[config.mk]
export PLATFORM = ihp-sg13g2
export DESIGN_NAME = branch_resolve_queue
export DESIGN_NICKNAME = d
export VERILOG_FILES = /design/src/rtl/branch_resolve_queue.sv
export SDC_FILE = /design/constraint.sdc
export NUM_CORES = 1
export LEC_CHECK = 0
export BUFFER_PORTS_ARGS = -buffer_cell sg13g2_buf_2
export CAP_MARGIN = 10
export CORE_MARGIN = 20
export CORE_UTILIZATION = 49
export CTS_BUF_LIST = sg13g2_buf_8
export DETAILED_ROUTE_END_ITERATION = 8
export HOLD_SLACK_MARGIN = 0.03
export PLACE_DENSITY_LB_ADDON = 0.3
export SLEW_MARGIN = 0
export SYNTH_ARGS = -nofsm -noshare
export SYNTH_HDL_FRONTEND = slang
export SYNTH_SLANG_ARGS = --single-unit
[constraint.sdc]
create_clock -name clk -period 2.5 [get_ports clk]
set_input_delay 0.375 -clock clk [delete_from_list [all_inputs] [get_ports clk]]
set_output_delay 0.375 -clock clk [all_outputs]
set_load 0.005 [all_outputs]
[src/rtl/branch_resolve_queue.sv]
// branch_resolve_queue
//   In-order queue of in-flight branch predictions. Each prediction
//   (pc, ghr snapshot, predicted direction) is pushed at the tail. Execute
//   resolves the oldest entry at the head. Every resolution produces a
//   registered predictor-update triple. A wrong prediction additionally
//   raises a mispredict strobe with the corrected history and flushes all
//   younger entries.
//
// Ports
//   clk, reset                 rising-edge clock, synchronous active-high reset
//   pred_valid/pc/ghr/taken    prediction push request and payload
//   pred_ready                 queue not full
//   res_valid/res_taken        resolve the head entry with its actual direction
//   res_ready                  queue not empty
//   upd_valid/pc/ghr/taken     one-cycle predictor training strobe and triple
//   mispredict, recover_ghr    one-cycle flush strobe and repaired history
//   count                      current occupancy
//   resolved_cnt, mispred_cnt  saturating 16-bit statistics
module branch_resolve_queue #(
   parameter int DEPTH = 4,
   parameter int PC_W  = 8,
   parameter int GHR_W = 8
) (
   input  logic                     clk,
   input  logic                     reset,
   input  logic                     pred_valid,
   input  logic [PC_W-1:0]          pred_pc,
   input  logic [GHR_W-1:0]         pred_ghr,
   input  logic                     pred_taken,
   output logic                     pred_ready,
   input  logic                     res_valid,
   input  logic                     res_taken,
   output logic                     res_ready,
   output logic                     upd_valid,
   output logic [PC_W-1:0]          upd_pc,
   output logic [GHR_W-1:0]         upd_ghr,
   output logic                     upd_taken,
   output logic                     mispredict,
   output logic [GHR_W-1:0]         recover_ghr,
   output logic [$clog2(DEPTH):0]   count,
   output logic [15:0]              resolved_cnt,
   output logic [15:0]              mispred_cnt
);

   localparam int PW = $clog2(DEPTH);
   localparam int CW = PW + 1;

   logic [PC_W-1:0]  pc_mem  [DEPTH];
   logic [GHR_W-1:0] ghr_mem [DEPTH];
   logic             tkn_mem [DEPTH];

   logic [PW-1:0]    head_q, head_d;
   logic [PW-1:0]    tail_q, tail_d;
   logic [CW-1:0]    count_q, count_d;

   logic             upd_valid_q;
   logic [PC_W-1:0]  upd_pc_q;
   logic [GHR_W-1:0] upd_ghr_q;
   logic             upd_taken_q;
   logic             mispredict_q;
   logic [GHR_W-1:0] recover_ghr_q;
   logic [15:0]      resolved_q, resolved_d;
   logic [15:0]      mispred_q, mispred_d;

   logic push, pop, mis;

   assign pred_ready = (count_q < CW'(DEPTH));
   assign res_ready  = (count_q != '0);

   assign push = pred_valid && pred_ready;
   assign pop  = res_valid && res_ready;
   assign mis  = pop && (res_taken != tkn_mem[head_q]);

   always_comb begin
      head_d     = head_q;
      tail_d     = tail_q;
      count_d    = count_q;
      resolved_d = resolved_q;
      mispred_d  = mispred_q;

      if (mis) begin
         // Flush drops every younger entry and any same-cycle push.
         head_d  = tail_q;
         count_d = '0;
      end else begin
         if (pop) head_d = head_q + 1'b1;
         if (push) tail_d = tail_q + 1'b1;
         count_d = count_q + CW'(push) - CW'(pop);
      end

      if (pop && (resolved_q != '1)) resolved_d = resolved_q + 16'd1;
      if (mis && (mispred_q != '1))  mispred_d  = mispred_q + 16'd1;
   end

   // Entry storage carries no reset; only slots between head and tail are read.
   always_ff @(posedge clk) begin
      if (!reset && push && !mis) begin
         pc_mem[tail_q]  <= pred_pc;
         ghr_mem[tail_q] <= pred_ghr;
         tkn_mem[tail_q] <= pred_taken;
      end
   end

   always_ff @(posedge clk) begin
      if (reset) begin
         head_q        <= '0;
         tail_q        <= '0;
         count_q       <= '0;
         upd_valid_q   <= 1'b0;
         upd_pc_q      <= '0;
         upd_ghr_q     <= '0;
         upd_taken_q   <= 1'b0;
         mispredict_q  <= 1'b0;
         recover_ghr_q <= '0;
         resolved_q    <= '0;
         mispred_q     <= '0;
      end else begin
         head_q       <= head_d;
         tail_q       <= tail_d;
         count_q      <= count_d;
         upd_valid_q  <= pop;
         mispredict_q <= mis;
         if (pop) begin
            upd_pc_q      <= pc_mem[head_q];
            upd_ghr_q     <= ghr_mem[head_q];
            upd_taken_q   <= res_taken;
            recover_ghr_q <= {ghr_mem[head_q][GHR_W-2:0], res_taken};
         end
         if (pop) resolved_q <= resolved_d;
         if (mis) mispred_q  <= mispred_d;
      end
   end

   assign upd_valid    = upd_valid_q;
   assign upd_pc       = upd_pc_q;
   assign upd_ghr      = upd_ghr_q;
   assign upd_taken    = upd_taken_q;
   assign mispredict   = mispredict_q;
   assign recover_ghr  = recover_ghr_q;
   assign count        = count_q;
   assign resolved_cnt = resolved_q;
   assign mispred_cnt  = mispred_q;

endmodule
# Word-level counts from Yosys, hierarchy flattened
# Memories as Yosys holds them, arrays and structs flattened. A register that Yosys moved wholly into a read port is not among the register bits.
# Index checks and enable logic that the tools add are counted.
dict set report word_totals {
  regBits 58
  ramBits 68
  inputBits 22
  out_inout_bits 64
  n_memories 3
}
# name depth word_bits rd rd_clocked_by_memory_dff wr line_no
set memory_table {}
lappend memory_table {ghr_mem 4 8 1 1 1 49} ;# logic [GHR_W-1:0] ghr_mem [DEPTH];
lappend memory_table {pc_mem 4 8 1 1 1 48} ;# logic [PC_W-1:0] pc_mem [DEPTH];
lappend memory_table {tkn_mem 4 1 1 1 1 50} ;# logic tkn_mem [DEPTH];
dict set report classes {
  addsub 6
  magnitude_cmp 1
  eq_ne 3
  mux 8
  n_bitwise 1
  n_reduce_logical 15
}
# op n
set op_table {}
lappend op_table {{16-bit by 1-bit adder with 16-bit output (second input constant)} 2}
lappend op_table {{16-bit != test (second input constant)} 2}
lappend op_table {{2-bit 2-to-1 mux} 6}
lappend op_table {{1-bit logical AND} 7}
lappend op_table {{2-bit AND reduction} 3}
lappend op_table {{2-bit by 1-bit adder with 2-bit output (second input constant)} 2}
lappend op_table {{3-bit by 1-bit adder with 3-bit output} 1}
lappend op_table {{3-bit < comparator (second input constant)} 1}
lappend op_table {{3-bit nonzero test} 1}
lappend op_table {{3-bit by 1-bit subtractor with 3-bit output} 1}
lappend op_table {{1-bit logical NOT} 2}
lappend op_table {{1-bit 2-to-1 mux} 2}
lappend op_table {{2-bit nonzero test} 1}
lappend op_table {{2-bit OR reduction} 1}
lappend op_table {{1-bit != test} 1}
lappend op_table {{1-bit NOT} 1}

# Longest topological paths before layout
# Gate-level depths: netlist (run 1).
dict set report depth {
  depth_word 7
  depth_mapped 9
}

# Worst setup path before layout (run 1)
# OpenSTA, ideal clock, no wires.
dict set report synth_path {
  path_kind {reg2reg}
  start {register (tool-made name)}
  end {memory ghr_mem[1][0]}
  setup_ps 118
  arrival_time_ps 1371
  required_ps 2382
  slack_ps 1011
  stages_incl_launch_ff 9
  path_buffers 3
  synth_period_minus_slack_ps 1489
  cell_sequence {dfrbpq_1 buf_16 mux4_1 xnor2_1 nor2_2 or4_1 buf_4 buf_8 mux2_1}
}
# item line_no
set synth_lines {}
lappend synth_lines {{end, declared} 49}

# Final worst setup path (run 1)
dict set report layout_path {
  start {register count_q[1] (netlist: count[1])}
  end {memory pc_mem[1][5]}
}
dict set report layout_between {
  elab_chain_cells 7
}
# item line_no
set layout_lines {}
lappend layout_lines {{start, declared} 54} ;# logic [CW-1:0] count_q, count_d;
lappend layout_lines {{start signal, assigned} 120} ;# count_q <= count_d;
lappend layout_lines {{branches (longest 4 deep; another with 3-bit < comparator)} n/a}
lappend layout_lines {{1-bit logical AND *} 97} ;# if (!reset && push && !mis) begin
lappend layout_lines {{1-bit 2-to-1 mux *} 97}
lappend layout_lines {{1-bit 2-to-1 mux (not written as such) *} 98} ;# pc_mem[tail_q] <= pred_pc;
lappend layout_lines {{end, declared} 48}
# Mark *: on every way between the ends.

==> results.cfg, run 1 <==
[yosys]
ys_top_cells_by_area = dfrbpq_1, mux2_1, mux4_1, nand2_1, a21oi_1
syn_inst = 510
syn_area_per_cell_um2 = 21.59
yosys_warnings = 1
synthDistinctLibCells = 33
synth_flop_cell = dfrbpq_1
synth_area_um2 = 11010
synth.yosys.seq_area_share = 0.5695
yosys.area.top_type = dfrbpq_1
ys_seq_elements = 128
netlist.area_leader.share = 0.5695

[routing]
drc = 0
drt-metal2-wl_um = 11210
route.metal4.wl_um = 186
wl_um = 19800
via_per_inst = 5.524
wl_per_cell_um = 26.12
drt-initial-drc-count = 213
dr_wl_metal3_um = 8401
dr.pass1.iters = 4
ant_nets = 0
vias = 4187

[timing]
fmax_mhz = 588.5
relSlewSlack = 0.8174
setup_violations = 0
rsz0062_at_grt = false
period_needed_ns = 1.699
tns_ns = 0
period_share = 0.6796
layout_setup_ws_ns = 0.8009
worst_pin_slew_ns = 0.4579
clock_skew_ns = 0.008893
finalHoldViolations = 0
drv_fanout = 1
drv_slew = 0

[clock_tree]
clk_pin_slew_worst_paths_ns = 0.02
clock-sinks = 128
ctsHoldBuffers = 0
cts_setup_buffers = 0
htree_levels = 5
cts_repair_resize_count = 0
cts_tree = built
cts-buffers-inserted = 49
max-clock-path-buffers = 3
cts-root-buf = buf_8
insertion_delay_ns = 0.31

[critical_path]
criticalPathCategory = register to register
startpoint_type = register
worst_setup_path_end_kind = register
crit_required_ns = 2.69
worstPathArrival_ns = 1.89
crit_fanout = 8

[grt]
grt-ovfl-total = 0
track_usage = 0.07492
antenna_found_initial = 0
grt_max_degree = 17
grt_pass1_wl_um = 30690
grt_pass1_vias = 4398

[floorplanning]
die_height_um = 189.9
dieArea_um2 = 36060
die_x_um = 189.9
n_tap_cell = 0
rows = 38
initial_core_util = 0.5135
core_region_area_um2 = 21440
io_pins = 86

[pwr]
power_frac_comb = 0.126
pwr-share-seq = 0.555
cellPowerDensity_nw_per_um2 = 479.3
p_leak_nw = 572.6
switching_share = 0.1832
max-vdd-ir-drop_v = 0.006933
p_int_mw = 5.352
netSwitchingPower_mw = 1.200
clkPwrFrac = 0.320

[hold_path]
holdCritPathClass = input port to register

[layout]
syn_to_final_growth_pct = 24.18
fin_nets = 782
postLayoutCoreUtil = 0.6376
drive_above_1_share = 0.1781
design_area_um2 = 13670
num_antenna_cells = 0

[run_status]
status = complete, but fails checks
violations = fanout limit

[place]
pre_cts_ws_ns = 0.7003
globalplace.congestion = 0.5065
numPortBuffers = 85
detailedPlacementHpwl_um = 15010
place_area_um2 = 12520

[run]
drv_cap = 0
[synthesized netlist by cell type (5+ instances only)]
master    number
dfrbpq_1     128
and4_1        10
nor2b_1        8
o21ai_1        8
a21oi_1       32
nand3_1       12
inv_1          9
nor4_1         8
buf_1         38
nand2_1       48
nor2_1        29
nand4_1       15
mux4_1        17
xor2_1         5
xnor2_1       18
nor3_1        13
buf_2          5
mux2_1        73
[placed cells by master (no fill, tap or decap)]
cell	count
and4_1	10
or4_1	2
and3_1	4
nand3_1	12
nand4_1	15
buf_2	85
tiehi	128
nor2b_1	8
mux4_1	17
xor2_1	5
mux2_1	73
a221oi_1	2
inv_1	9
or2_1	1
buf_1	36
a21oi_1	32
o21ai_1	8
a22oi_1	2
nand3b_1	3
nor2_2	1
xnor2_1	18
nor3_1	13
nand2_1	48
dfrbpq_1	128
a21o_1	1
or3_1	3
nor4_1	8
nand2b_1	4
and2_1	4
nor2_1	29
buf_8	49
[cell type report]
class	instances	area, um^2
Clock buffer	49	1156
Multi-Input combinational cell	323	4235
Fill cell	1045	7771
Sequential cell	128	6271
Inverter	9	48.99
Tie cell	128	929.0
Timing Repair Buffer	121	1032
[state kept, by name, summed over array words and instances, names as in the netlist, 3 cells and up, named ones only]
register / count
count: 3
upd_ghr: 8
mispred_cnt: 16
resolved_cnt: 16
upd_pc: 8
tkn_mem: 4
pc_mem: 32
ghr_mem: 32
[critical path, cell delays in order (launching register included)]
cell	delay (ns)
dfrbpq_1	0.25
or3_1	0.21
nand2_1	0.17
nor2_2	0.20
or4_1	0.27
buf_1	0.27
mux2_1	0.22
[metrics by stage]
stage               total power, mW  instances  hold WS, ns
floorplan                     4.224        637       0.2855
global placement              4.439        709       0.2893
detailed placement            4.479        709       0.2939
CTS                           6.583        758       0.2355
global route                  6.801        758       0.2316
finish                        6.553        758       0.2443
[power groups by stage]
stage | registers, mW | logic [mW] | clock network [mW]
6_report | 3.64 | 0.822 | 2.09
4_1_cts | 3.64 | 0.828 | 2.12
3_5_place_dp | 3.66 | 0.821 | 0
2_1_floorplan | 3.58 | 0.648 | 0
3_3_place_gp | 3.64 | 0.802 | 0
5_1_grt | 3.68 | 0.904 | 2.22
[per-layer routing]
metal,global-route usage,up-vias,part of all wire
Metal1,-,2292,-
Metal2,0.1946,1861,0.57
Metal3,0.1143,34,0.42
Metal4,0,0,0.0094
Metal5,0,-,0
[worst paths after layout]
kind                                 from                       to  slack (ns)  depth (start not counted)
setup / recovery      count[1]$_SDFF_PP0_   pc_mem[1][5]$_DFFE_PP_        0.80                          6
hold reg to reg   upd_ghr[7]$_SDFFE_PP0P_  upd_ghr[7]$_SDFFE_PP0P_        0.30                          2
setup reg to reg      count[1]$_SDFF_PP0_   pc_mem[1][5]$_DFFE_PP_        0.80                          6
hold / removal                      reset   tail_q[0]$_SDFFE_PP0P_        0.24                          2
[kinds of logic (layout without fill, tap and decap cells)]
logic type      count (synthesis)  after routing  share of synthesized area
flops                         128            128                     0.5695
compound gates                 45             45                    0.03872
simple gates                  165            165                     0.1365
other cells                     1            128                  0.0006592
xor+xnor                       23             23                    0.03032
buf+inv                        58            179                    0.04516
mux                            90             90                     0.1791
No activity file was read; power rests on OpenSTA's default activity.
==> inputs of run 2 (changes only) <==
==> constraint.sdc (replaced) <==
create_clock -name clk -period 1.6 [get_ports clk]
set_input_delay 0.24 -clock clk [delete_from_list [all_inputs] [get_ports clk]]
set_output_delay 0.24 -clock clk [all_outputs]
set_load 0.005 [all_outputs]
==> results.cfg, run 2 (synthesized netlist as in run 1, its figures left out) <==
[run_status]
status = complete, but fails checks
violations = fanout limit

[clock_tree]
cts-buffers-inserted = 49
max-clock-path-buffers = 3
insertion_delay_ns = 0.30
cts_tree = built
ctsHoldBuffers = 0
cts-root-buf = buf_8
htree_levels = 5
cts_repair_resize_count = 0
clock-sinks = 128
clk_pin_slew_worst_paths_ns = 0.02
cts_setup_buffers = 0

[pwr]
cellPowerDensity_nw_per_um2 = 742.0
p_leak_nw = 570.9
max-vdd-ir-drop_v = 0.005910

[layout]
fin_nets = 790
num_antenna_cells = 0
multiInputGateArea_um2 = 4235
top_regs = ghr_mem: 32 flops, pc_mem: 32 flops
syn_to_final_growth_pct = 25.36
drive_above_1_share = 0.1880
design_area_um2 = 13800
seq_area_um2 = 6271
final_cell_mix = dfrbpq_1, tiehi, buf_2, mux2_1, buf_8
fill_cells = 1008

[floorplanning]
n_tap_cell = 0
rows = 38
die_x_um = 189.9
dieArea_um2 = 36060
die_height_um = 189.9
io_pins = 86
initial_core_util = 0.5135
core_region_area_um2 = 21440

[place]
place_area_um2 = 12650
numPortBuffers = 85
globalplace.congestion = 0.5075
detailedPlacementHpwl_um = 14870

[timing]
setup_violations = 0
fmax_mhz = 683.0
relSlewSlack = 0.8302
finalHoldViolations = 0
timing.hold.ws_ns = 0.1121
period_share = 0.9150
drv_fanout = 1
rsz0062_at_grt = false
tns_ns = 0
period_needed_ns = 1.464
clock_skew_ns = 0.007629
worst_pin_slew_ns = 0.4257
drv_slew = 0

[routing]
vias = 4295
drt-metal2-wl_um = 10750
route.metal4.wl_um = 455
ant_nets = 0
wl_um = 19500
drt-initial-drc-count = 272
wl_per_cell_um = 25.45
dr.pass1.iters = 4
dr_wl_metal3_um = 8289
drc = 0
via_per_inst = 5.607

[run]
drv_cap = 0

[critical_path]
worstPathArrival_ns = 1.65
timing.rr.end = pc_mem[3][3]$_DFFE_PP_
worst_setup_path_end_kind = register
criticalPathCategory = register to register
crit_required_ns = 1.78
reg2reg_slack_ns = 0.14
startpoint_type = register
crit_fanout = 5
r2r_cells = 6

[hold_path]
worstHoldStart = reset
holdPathStages = 2
min_delay_worst_endpoint = tail_q[0]$_SDFFE_PP0P_
holdCritPathClass = input port to register

[grt]
grt_pass1_wl_um = 30420
track_usage = 0.07343
grt_pass1_vias = 4478
grt-ovfl-total = 0
grt_max_degree = 17
antenna_found_initial = 0
==> run 2: routing by layer <==
metal	global-route usage	share of wire
Metal2	0.1884	0.55
Metal3	0.1138	0.43
Metal4	0	0.023
Metal5	0	0
==> run 2: per-stage QoR <==
step	util	power, mW	instances	worst slack (ns)
2_1_floorplan	-	6.600	637	0.1111
3_3_place_gp	0.5898	6.963	717	0.1799
3_5_place_dp	0.5898	7.027	717	0.09663
4_1_cts	0.6437	10.30	766	0.1449
5_1_grt	0.6437	10.62	766	0.04291
6_report	0.6437	10.24	766	0.1360
==> run 2: layout make-up <==
type                    instances  share of cell area
inverters                       9            0.003549
tie cells                     128             0.06731
repair buffers                129             0.08426
flip-flops and latches        128              0.4543
multi-input cells             323              0.3068
clock buffers                  49             0.08374
==> run 2: report_power, final <==
| group | switching [mW] | internal (mW) | total, mW |
|---|---|---|---|
| registers | 0.288 | 5.38 | 5.67 |
| logic | 0.553 | 0.764 | 1.32 |
| clock network | 1.02 | 2.23 | 3.25 |
| total | 1.86 | 8.38 | 10.2 |
==> run 2: worst max-delay path by stage <==
stage	cells after the start	start	endpoint	slack (ns)
2_1_floorplan	8	register	ghr_mem[1][0]$_DFFE_PP_	0.11
3_3_place_gp	7	pred_valid	pc_mem[0][7]$_DFFE_PP_	0.18
3_5_place_dp	7	pred_valid	pc_mem[0][5]$_DFFE_PP_	0.1
4_1_cts	6	register	ghr_mem[3][1]$_DFFE_PP_	0.14
5_1_grt	6	register	ghr_mem[3][1]$_DFFE_PP_	0.04
6_report	6	register	pc_mem[3][3]$_DFFE_PP_	0.14
==> run 2: worst max-delay path, stage by stage (launching register included) <==
cell      delay [ns]
dfrbpq_1        0.20
mux4_1          0.27
xor2_1          0.12
nand2_1         0.09
nand4_1         0.34
buf_4           0.19
mux2_1          0.14
==> inputs of run 3 (changes only) <==
--- a/config.mk
+++ b/config.mk
@@ -7,12 +7,14 @@
 export LEC_CHECK = 0
 export BUFFER_PORTS_ARGS = -buffer_cell sg13g2_buf_2
 export CAP_MARGIN = 10
+export CELL_PAD_IN_SITES_DETAIL_PLACEMENT = 0
+export CELL_PAD_IN_SITES_GLOBAL_PLACEMENT = 1
 export CORE_MARGIN = 20
 export CORE_UTILIZATION = 49
 export CTS_BUF_LIST = sg13g2_buf_8
 export DETAILED_ROUTE_END_ITERATION = 8
 export HOLD_SLACK_MARGIN = 0.03
-export PLACE_DENSITY_LB_ADDON = 0.3
+export PLACE_DENSITY = 0.79
 export SLEW_MARGIN = 0
 export SYNTH_ARGS = -nofsm -noshare
 export SYNTH_HDL_FRONTEND = slang
==> constraint.sdc (replaced) <==
create_clock -name clk -period 1.4 [get_ports clk]
set_input_delay 0.21 -clock clk [delete_from_list [all_inputs] [get_ports clk]]
set_output_delay 0.21 -clock clk [all_outputs]
set_load 0.005 [all_outputs]
==> results.cfg, run 3 (synthesized netlist as in run 1, its figures left out) <==
[run_status]
status = complete, but fails checks
violations = fanout limit

[grt]
antenna_found_initial = 0
track_usage = 0.07425
grt_pass1_wl_um = 30540
grt_pass1_vias = 4553
grt-ovfl-total = 0
grt_max_degree = 17

[routing]
dr.pass1.iters = 4
drc = 0
vias = 4277
drt-initial-drc-count = 187
via_per_inst = 5.490
ant_nets = 0
wl_um = 19510
wl_per_cell_um = 25.05

[hold_path]
holdCritPathClass = input port to register
worstHoldStart = reset

[critical_path]
worstPathArrival_ns = 1.50
path_cells = mux4_1, xor2_1, nand2_2, nand3b_1, buf_4, mux2_1
startpoint_type = register
worst_setup_path_end_kind = register
crit_fanout = 4
cp_num_buf_inv = 1
slowest_stage = mux4_1
critical_path.top_delay_family = multiplexers
crit_required_ns = 1.58
max_stage_delay_ns = 0.25
criticalPathCategory = register to register

[clock_tree]
clock-sinks = 128
ctsHoldBuffers = 0
cts-buffers-inserted = 49
max-clock-path-buffers = 3
clk_pin_slew_worst_paths_ns = 0.02
cts_tree = built
cts-root-buf = buf_8
htree_levels = 5
insertion_delay_ns = 0.30

[layout]
final_common_cell = tiehi
fin_nets = 802
top_regs = ghr_mem: 32 flops, pc_mem: 32 flops
final_cell_mix = tiehi, dfrbpq_1, buf_2, mux2_1, buf_8
num_antenna_cells = 0
syn_to_final_growth_pct = 26.43
drive_above_1_share = 0.2015

[place]
detailedPlacementHpwl_um = 14670
globalplace.congestion = 0.4950
pre_cts_ws_ns = 0.03926
numPortBuffers = 85

[timing]
worst_pin_slew_ns = 0.4627
fmax_mhz = 754.6
rsz0062_at_grt = false
drv_slew = 0
layout_setup_ws_ns = 0.07485
period_needed_ns = 1.325
relSlewSlack = 0.8155
finalHoldViolations = 0
period_share = 0.9465
drv_fanout = 1
clock_skew_ns = 0.007343
setup_violations = 0
tns_ns = 0

[floorplanning]
initial_core_util = 0.5135
n_tap_cell = 0
core_region_area_um2 = 21440
die_x_um = 189.9
rows = 38
io_pins = 86
die_height_um = 189.9
dieArea_um2 = 36060

[run]
drv_cap = 0

[pwr]
p_leak_nw = 557.6
max-vdd-ir-drop_v = 0.01078
cellPowerDensity_nw_per_um2 = 845.9
[run 3: routing by layer]
metal	routed length, um	GRT usage
Metal2	10660	0.1883
Metal4	182	0
Metal5	0	0
Metal3	8670	0.1167
[run 3: layout make-up]
cell class / count / area (um^2)
tie: 128 / 929.0
sequential: 128 / 6272
inverter: 9 / 48.99
timing repair buffer: 141 / 1270
clock buffer: 49 / 1156
clock inverter: 1 / 5.443
fill: 1041 / 7523
multi-input combinational: 323 / 4238
[run 3: what timing repair did]
item | CTS | global route
gates resized for setup | 0 | 5
setup buffers | 0 | 1
setup endpoints to repair | 0 | 29
[run 3: worst register-to-register path, stage by stage (launching register included)]
cell	delay [ns]
dfrbpq_2	0.19
mux4_1	0.25
xor2_1	0.13
nand2_2	0.07
nand3b_1	0.25
buf_4	0.17
mux2_1	0.14
[run 3: final timing paths]
check / endpoint / slack (ns) / depth (start not counted)
worst min-delay path: tail_q[0]$_SDFFE_PP0P_ / 0.07 / 2
worst max register to register: ghr_mem[0][5]$_DFFE_PP_ / 0.07 / 6
worst min register to register: upd_pc[6]$_SDFFE_PP0P_ / 0.30 / 2
worst max-delay path: ghr_mem[0][5]$_DFFE_PP_ / 0.07 / 6
[run 3: through the flow]
stage	cell area (um^2)	utilization	power (mW)	hold slack [ns]	instances
after floorplan	11980	-	7.553	0.2855	637
after CTS	13900	0.6481	11.84	0.06201	778
after detailed placement	12740	0.5939	8.066	0.2963	728
after global routing	13920	0.6492	12.24	0.07065	779
final	13920	0.6492	11.78	0.07287	779
after global placement	12740	0.5939	8.017	0.2871	728
[run 3: power breakdown]
group | internal, mW | switching, mW
Clock | 2.55 | 1.19
Combinational | 0.918 | 0.642
Sequential | 6.15 | 0.312
Total | 9.63 | 2.15
